File: src/rtl/aes_vector_sequencer.sv
// Stimulus-and-check engine for AES pipelines: drives directed or walking-bit sweep
// stimuli and checks DUT output against a latency-matched expected-value delay line.
module aes_vector_sequencer #(
  parameter int DATA_W     = 128,
  parameter int KEY_W      = 256,
  parameter int CHECK_LAT  = 10,
  parameter int SWEEP_BITS = 128,
  parameter int CNT_W      = 16
) (
  input  logic              clock,
  input  logic              reset,
  input  logic              vec_valid,
  output logic              vec_ready,
  input  logic              vec_type,
  input  logic              vec_last,
  input  logic [DATA_W-1:0] vec_plain,
  input  logic [KEY_W-1:0]  vec_key,
  input  logic [DATA_W-1:0] vec_expect,
  output logic              stim_valid,
  output logic [DATA_W-1:0] stim_data,
  output logic [KEY_W-1:0]  stim_key,
  input  logic              dut_valid,
  input  logic [DATA_W-1:0] dut_data,
  output logic [CNT_W-1:0]  pass_count,
  output logic [CNT_W-1:0]  fail_count,
  output logic              busy,
  output logic              done
);

  typedef enum logic [1:0] {S_IDLE, S_SWEEP, S_DRAIN, S_DONE} state_t;

  localparam int KW = $clog2(2*SWEEP_BITS+1);
  localparam logic [KW-1:0] K_INV = KW'(SWEEP_BITS);
  localparam logic [KW-1:0] K_END = KW'(2*SWEEP_BITS);

  state_t                    r_state;
  logic [KW-1:0]             r_k;
  logic                      r_sw_last;
  logic [DATA_W-1:0]         r_sw_plain;
  logic [KEY_W-1:0]          r_sw_key;
  logic                      r_stim_valid;
  logic [DATA_W-1:0]         r_stim_data;
  logic [KEY_W-1:0]          r_stim_key;
  logic [DATA_W-1:0]         r_exp;
  logic                      r_done;
  logic [CHECK_LAT-1:0]      r_vld_pipe;
  logic [CHECK_LAT-1:0][DATA_W-1:0] r_exp_pipe;
  logic [CNT_W-1:0]          r_pass;
  logic [CNT_W-1:0]          r_fail;

  logic [KW-1:0]     w_bit_idx;
  logic [DATA_W-1:0] w_flip;
  logic [DATA_W-1:0] w_sw_data;
  logic [KEY_W-1:0]  w_sw_key;
  logic              w_inflight;
  logic              w_due;
  logic              w_hit;
  logic              w_miss;

  // Step k walks bit (k mod SWEEP_BITS); the second half inverts the key; k==2*SWEEP_BITS restores.
  assign w_bit_idx = (r_k < K_INV) ? r_k : r_k - K_INV;
  assign w_flip    = (r_k == K_END) ? '0 : (DATA_W'(1) << w_bit_idx);
  assign w_sw_data = r_sw_plain ^ w_flip;
  assign w_sw_key  = (r_k >= K_INV && r_k != K_END) ? ~r_sw_key : r_sw_key;

  // Entries that will still be in the delay line after this edge's shift.
  assign w_inflight = r_stim_valid | (|(r_vld_pipe << 1));

  always_ff @(posedge clock) begin
    if (reset) begin
      r_state      <= S_IDLE;
      r_k          <= '0;
      r_sw_last    <= 1'b0;
      r_sw_plain   <= '0;
      r_sw_key     <= '0;
      r_stim_valid <= 1'b0;
      r_stim_data  <= '0;
      r_stim_key   <= '0;
      r_exp        <= '0;
      r_done       <= 1'b0;
    end else begin
      r_stim_valid <= 1'b0;
      case (r_state)
        S_IDLE: if (vec_valid) begin
          if (vec_type) begin
            r_sw_plain <= vec_plain;
            r_sw_key   <= vec_key;
            r_sw_last  <= vec_last;
            r_k        <= '0;
            r_state    <= S_SWEEP;
          end else begin
            r_stim_valid <= 1'b1;
            r_stim_data  <= vec_plain;
            r_stim_key   <= vec_key;
            r_exp        <= vec_expect;
            if (vec_last) r_state <= S_DRAIN;
          end
        end
        S_SWEEP: begin
          r_stim_valid <= 1'b1;
          r_stim_data  <= w_sw_data;
          r_stim_key   <= w_sw_key;
          r_exp        <= w_sw_data;
          r_k          <= r_k + KW'(1);
          if (r_k == K_END) r_state <= r_sw_last ? S_DRAIN : S_IDLE;
        end
        S_DRAIN: if (!w_inflight) begin
          r_state <= S_DONE;
          r_done  <= 1'b1;
        end
        default: ;
      endcase
    end
  end

  always_ff @(posedge clock) begin
    if (reset) begin
      r_vld_pipe <= '0;
      r_exp_pipe <= '0;
    end else begin
      r_vld_pipe[0] <= r_stim_valid;
      r_exp_pipe[0] <= r_exp;
      for (int i = 1; i < CHECK_LAT; i++) begin
        r_vld_pipe[i] <= r_vld_pipe[i-1];
        r_exp_pipe[i] <= r_exp_pipe[i-1];
      end
    end
  end

  // A due check either hits or misses; a DUT beat with nothing due is spurious.
  assign w_due  = r_vld_pipe[CHECK_LAT-1];
  assign w_hit  = w_due & dut_valid & (dut_data == r_exp_pipe[CHECK_LAT-1]);
  assign w_miss = (w_due & ~w_hit) | (~w_due & dut_valid);

  always_ff @(posedge clock) begin
    if (reset) begin
      r_pass <= '0;
      r_fail <= '0;
    end else begin
      if (w_hit  && r_pass != '1) r_pass <= r_pass + CNT_W'(1);
      if (w_miss && r_fail != '1) r_fail <= r_fail + CNT_W'(1);
    end
  end

  assign vec_ready  = (r_state == S_IDLE);
  assign stim_valid = r_stim_valid;
  assign stim_data  = r_stim_data;
  assign stim_key   = r_stim_key;
  assign pass_count = r_pass;
  assign fail_count = r_fail;
  assign busy       = (r_state != S_IDLE) | r_stim_valid | (|r_vld_pipe);
  assign done       = r_done;

endmodule

File: config.mk
export PLATFORM = asap7
export DESIGN_NAME = aes_vector_sequencer
export DESIGN_NICKNAME = d
export VERILOG_FILES = /design/src/rtl/aes_vector_sequencer.sv
export SDC_FILE = /design/constraint.sdc
export NUM_CORES = 2
export LEC_CHECK = 0
export BUFFER_PORTS_ARGS = -buffer_cell BUFx2_ASAP7_75t_R
export CORE_UTILIZATION = 39
export CORNER = WC
export DETAILED_ROUTE_END_ITERATION = 10
export HOLD_SLACK_MARGIN = 10.0
export PLACE_DENSITY = 0.7
export SYNTH_ARGS = -nofsm -noshare
export SYNTH_HDL_FRONTEND = slang
export SYNTH_SLANG_ARGS = --single-unit
File: constraint.sdc
# times in ps, capacitances in fF
create_clock -name clock -period 625 [get_ports clock]
set_clock_uncertainty 15 [all_clocks]
set_input_delay 62.5 -clock clock [delete_from_list [all_inputs] [get_ports clock]]
set_output_delay 62.5 -clock clock [all_outputs]
set_load 5 [all_outputs]
Word-level counts from Yosys, hierarchy flattened
Cells that the tools add are included.
{ "word_totals": {"register_bits": 2232, "latchBits": 0, "ramBits": 0, "rom_bits": 0, "input_bits": 646, "out_inout_bits": 420, "wordCells": 95, "mem_count": 0} }
{ "classes": {"addsub": 4, "mul": 0, "n_div": 0, "magnitude_cmp": 2, "n_eq_ne": 13, "shift": 1, "mux": 25, "n_bitwise": 13, "reduce_logical": 14} }
{ "op_table": {"columns": ["cell", "count"], "rows": [
  ["$mux 256", 3],
  ["$mux 128", 5],
  ["$pmux 128 s2", 2],
  ["$pmux 256 s2", 1],
  ["$not 256->256", 1],
  ["$eq 128x128->1", 1],
  ["$shl 1x9->128 const A", 1],
  ["$xor 128x128->128", 1],
  ["$add 16x1->16 const B", 2],
  ["$ne 16x16->1 const B", 2],
  ["$mux 9", 3],
  ["$pmux 9 s2", 1],
  ["$mux 2", 6],
  ["$reduce_or 10->1", 1],
  ["$add 9x1->9 const B", 1],
  ["$eq 9x9->1 const B", 1],
  ["$ge 9x8->1 const B", 1],
  ["$lt 9x8->1 const B", 1],
  ["$ne 9x9->1 const B", 1],
  ["$reduce_and 3->1", 3],
  ["$reduce_or 9->1", 1],
  ["$sub 9x8->9 const B", 1],
  ["$ne 2x2->1 const B", 4],
  ["$pmux 2 s3", 1],
  ["15 further kinds", 27]
]} }

Longest topological paths before layout
{ "depth": {"word_depth": 6, "mapped_depth": 10, "depth_no_buf": 8} }

Worst setup path before layout
No wires, ideal clock.
{ "synth_path": {"path_type": "register to register", "startpoint": "reg r_exp_pipe[1229] (netlist name)", "endpoint": "reg r_pass[12], in the netlist pass_count[12]", "setup_time_ps": 27.6, "t_arrival_ps": 580.8, "required_time_ps": 582.4, "slack_ps": 1.7, "path_stages_with_launch": 11, "path_buffers": 2, "synth_period_minus_slack_ps": 623.3, "path_cell_list": "DFFHQNx1 -> AO22x1 -> OR5x1 -> OR5x1 -> OR4x1 -> OR3x1 -> OR5x1 -> BUFx3 -> OAI21x1 -> OA211x2 -> BUFx2"} }
{ "synth_between": {"elab_chain_len": 3} }
{ "synth_lines": {"columns": ["item", "line_no", "text"], "rows": [
  ["start: declaration", "47", "logic [CHECK_LAT-1:0][DATA_W-1:0] r_exp_pipe;"],
  ["start signal: indexed assignment", "125", "r_exp_pipe[i] <= r_exp_pipe[i-1];"],
  ["$eq 128x128->1", "132", "assign w_hit = w_due & dut_valid & (dut_data == r_exp_pipe[CHECK_LAT-1]);"],
  ["$and 1x1->1", "132", null],
  ["$logic_and 1x1->1", "140", "if (w_hit && r_pass != '1) r_pass <= r_pass + CNT_W'(1);"],
  ["end signal: assignment", "140", null],
  ["end: declaration", "48", "logic [CNT_W-1:0] r_pass;"]
]} }
No other way between the ends.
A chain may end at the register's enable or synchronous reset.

Worst setup path in the final report
{ "layout_path": {"startpoint": "reg r_exp_pipe[1208] (netlist name)", "endpoint": "reg r_fail[0], in the netlist fail_count[0]"} }
{ "layout_between": {"elab_chain_len": 6} }
{ "layout_lines": {"columns": ["item", "line_no", "text"], "rows": [
  ["$eq 128x128->1", "132", null],
  ["$and 1x1->1", "132", null],
  ["$not 1->1", "133", "assign w_miss = (w_due & ~w_hit) | (~w_due & dut_valid);"],
  ["$and 1x1->1", "133", null],
  ["$or 1x1->1", "133", null],
  ["$logic_and 1x1->1", "141", "if (w_miss && r_fail != '1) r_fail <= r_fail + CNT_W'(1);"],
  ["end signal: assignment", "141", null],
  ["end: declaration", "49", "logic [CNT_W-1:0] r_fail;"]
]} }
No other way between the ends.

==> run_results.csv <==
group,metric,value,unit
run_status,status,"finished with violations",
run_status,violations,"setup timing",
die,pin_count,1066,
setup_path,crit_arrival,800,ps
setup_path,cp-end-kind,"register",
routing,via_per_inst,7.33,
cells_and_area,regArea,651,sq um
clock_network,clk_latency,178,ps
setup_path,reg2reg_depth,11,
die,rows,208,
placement,place_ws,-23.3,ps
synthesis,syn_avg_cell_area,0.148,sq um
placement,placed_area,1280,sq um
setup_path,cp_data_required_time,779,ps
synthesis,synth.area.top_cells,"DFFHQNx1 53%, NOR2x1 9.8%, OA211x2 6.9%",
synthesis,ys_seq_elements,2232,
synthesis,yosysMostFrequentCell,"DFFHQNx1",
clock_network,cts.clk_slew.worst_paths,25,ps
setup_path,cp-start-kind,"register",
synthesis,synth_common_cells,"2232 x DFFHQNx1, 1385 x NOR2x1, 1037 x BUFx2, 734 x OA211x2, 676 x NAND2x1",
synthesis,synth_cells,8329,
routing,post-route-drc-count,0,
timing,finalMaxSlewViolations,0,
synthesis,syn_area,1240,sq um
power,cellPowerDensity,5290,nW/um^2
routing,dr.pass1.iters,5,
routing,antenna_left,0,
timing,timing.final.crit_share,1.03,
routing,route.detailed.wl_per_inst,2.90,um
clock_network,clock_path_buffers,4,
global_routing,grt_pass1_wl,47.1,mm
cells_and_area,syn_to_final_growth,22.1,%
placement,dp_hpwl,23.8,mm
synthesis,async_reset_ff_frac,0,
routing,drt_iter0_drc,2131,
cells_and_area,stdcell_area,1510,sq um
setup_path,crit_type,"reg -> reg",
setup_path,cp-endpoint,"fail_count[0]$_SDFFE_PP0P_",
die,core-area,3160,sq um
synthesis,ys_seq_area_frac,0.526,
synthesis,yosysTopAreaCell,"DFFHQNx1",
cells_and_area,drive_gt1_frac,0.488,
synthesis,ys.flop_type,"DFFHQNx1",
clock_network,cts_root_buf,"BUFx16f",
worst_hold_path,hp-class,"in -> reg",
setup_path,crit_start,"r_exp_pipe[1208]$_SDFF_PP0_",
clock_network,clock_sinks,2232,
global_routing,grt_usage,0.112,
clock_network,cts_tree,"done",
setup_path,r2r-end,"fail_count[0]$_SDFFE_PP0P_",
timing,tightestPinTransition,306,ps
power,p_leak,18400,nW
synthesis,yosysWarnings,1,
run,max_cap_viol_count,0,
timing,finalSetupViolCount,18,
die,initial_utilization,0.391,
clock_network,cts_buffers,121,
die,die_h,58.3,um
timing,slew_headroom,0.0446,
timing,fmax,1550,MHz
synthesis,synth_fp_nets,8975,
cells_and_area,fillerInstances,13100,
timing,rsz0062_at_grt,"true",
placement,portBuffers,1065,
routing,wl,33.6,mm
synthesis,synth.top_cell.area_share,0.526,
cells_and_area,num_antenna_cells,0,
setup_path,rrSetupSlack,-20,ps
clock_network,ctsHtreeMaxLevel,3,
die,die_x,58.3,um
setup_path,timing.rr.start,"r_exp_pipe[1208]$_SDFF_PP0_",
setup_path,cp_max_fo,8,
timing,period_minus_slack,645,ps
die,dieArea,3400,sq um
global_routing,grt_pass1_vias,76900,
placement,routabilityCongestion,0.648,
global_routing,grt.overflow.total,0,
cells_and_area,layout.nets,11500,
power,vdd_drop_max,3.22,mV
global_routing,grt_max_degree,131,
cells_and_area,multi_input_area,491,sq um
timing,hold_violations,0,
timing,worst_slack,-20.3,ps
routing,num_vias,85000,
synthesis,synth_cell_types,33,
worst_hold_path,whs_path_depth,5,
## layout make-up
| type | count | share of cell area |
|---|---|---|
| tap | 626 | 0.0121 |
| timing repair buffer | 3465 | 0.172 |
| clock inverter | 44 | 0.00441 |
| sequential | 2232 | 0.431 |
| multi-input combinational | 4609 | 0.325 |
| inverter | 446 | 0.0130 |
| clock buffer | 179 | 0.0427 |
## registers in the layout, summed over array words and instances (netlist names), 2 cells and up
| name | cells |
|---|---|
| r_exp_pipe | 1280 |
| r_sw_key | 256 |
| stim_key | 256 |
| r_exp | 128 |
| r_sw_plain | 128 |
| stim_data | 128 |
| fail_count | 16 |
| pass_count | 16 |
| r_vld_pipe | 10 |
| r_k | 9 |
| r_state | 2 |
## metrics by stage
| step | hold slack [ps] | cells | utilization | power [W] | TNS (ps) |
|---|---|---|---|---|---|
| floorplan | 56.7 | 8329 | - | 0.00460 | 0 |
| global placement | 56.8 | 9226 | 0.405 | 0.00479 | -172 |
| detailed placement | 57.0 | 9226 | 0.405 | 0.00480 | -146 |
| CTS | -67.9 | 11300 | 0.472 | 0.00795 | -195 |
| global route | 7.07 | 11600 | 0.478 | 0.00814 | -388 |
| finish | 16.6 | 11600 | 0.478 | 0.00799 | -187 |
## logic make-up after synthesis
family | synth area share
and+or+nand+nor | 0.182
AOI/OAI and AO/OA | 0.160
xor gates and xnor gates | 0.0544
buffers and inverters | 0.0773
DFF | 0.526
## what timing repair did
item / CTS / global route
resized for setup: 6 / 18
setup buffers: 4 / 9
gates cloned: 1 / 1
hold endpoints to repair: 1116 / 325
pin swaps: 21 / 22
endpoints found under the setup margin: 13 / 93
hold buffers: 1893 / 244
## worst max-delay path, cell delays in order (launching register included)
cell,delay (ps)
DFFHQNx1,86
BUFx2,36
OAI22x1,20
AO221x1,52
OR5x1,73
OR4x1,70
OR3x1,48
OR5x1,89
BUFx6f,50
BUFx6f,31
AO21x1,30
AND3x1,26
## where the power goes
| part | leakage (nW) | internal (W) | switching (W) |
|---|---|---|---|
| clock network | 1510 | 0.00185 | 0.00119 |
| registers | 5870 | 0.00359 | 0.000102 |
| logic | 11000 | 0.000598 | 0.000636 |
| total | 18400 | 0.00604 | 0.00193 |
## metal layers
metal | routed length [um] | GRT usage
M6 | 108 | 0.00461
M5 | 2070 | 0.0421
M2 | 11600 | 0.245
M4 | 4520 | 0.0484
M7 | 4 | 0
M3 | 15300 | 0.214
## layout by cell type (no fill, tap or decap), types with 16 or more instances in the layout
| master | synthesis | final |
|---|---|---|
| OA22x2 | 46 | 46 |
| XNOR2x2 | 405 | 405 |
| BUFx5 | 0 | 27 |
| OA21x2 | 181 | 181 |
| DFFHQNx1 | 2232 | 2232 |
| OA211x2 | 734 | 734 |
| INVx3 | 0 | 16 |
| NOR2x1 | 1385 | 1384 |
| NAND2x1 | 676 | 671 |
| BUFx24 | 0 | 126 |
| AOI211x1 | 259 | 259 |
| OR4x1 | 63 | 63 |
| OR5x1 | 41 | 41 |
| INVx1 | 446 | 444 |
| AND2x2 | 266 | 265 |
| OAI22x1 | 22 | 22 |
| BUFx6f | 1 | 70 |
| BUFx3 | 4 | 49 |
| AO22x1 | 28 | 28 |
| AND3x1 | 54 | 53 |
| OR3x1 | 24 | 24 |
| BUFx2 | 1037 | 3326 |
| AND4x1 | 23 | 23 |
| AO21x1 | 343 | 342 |
| BUFx10 | 0 | 20 |
## worst min path at each step
stage | to | start
after floorplan | r_exp_pipe[1000]$_SDFF_PP0_ | r_exp_pipe[872]$_SDFF_PP0_
after global placement | r_exp_pipe[955]$_SDFF_PP0_ | r_exp_pipe[827]$_SDFF_PP0_
after detailed placement | r_exp_pipe[1063]$_SDFF_PP0_ | r_exp_pipe[935]$_SDFF_PP0_
after CTS | r_exp[38]$_SDFFE_PP0P_ | vec_expect[38]
after global routing | stim_key[76]$_SDFFE_PP0P_ | vec_key[76]
final | stim_data[24]$_SDFFE_PP0P_ | vec_plain[24]
No activity file was read; power rests on OpenSTA's default activity.
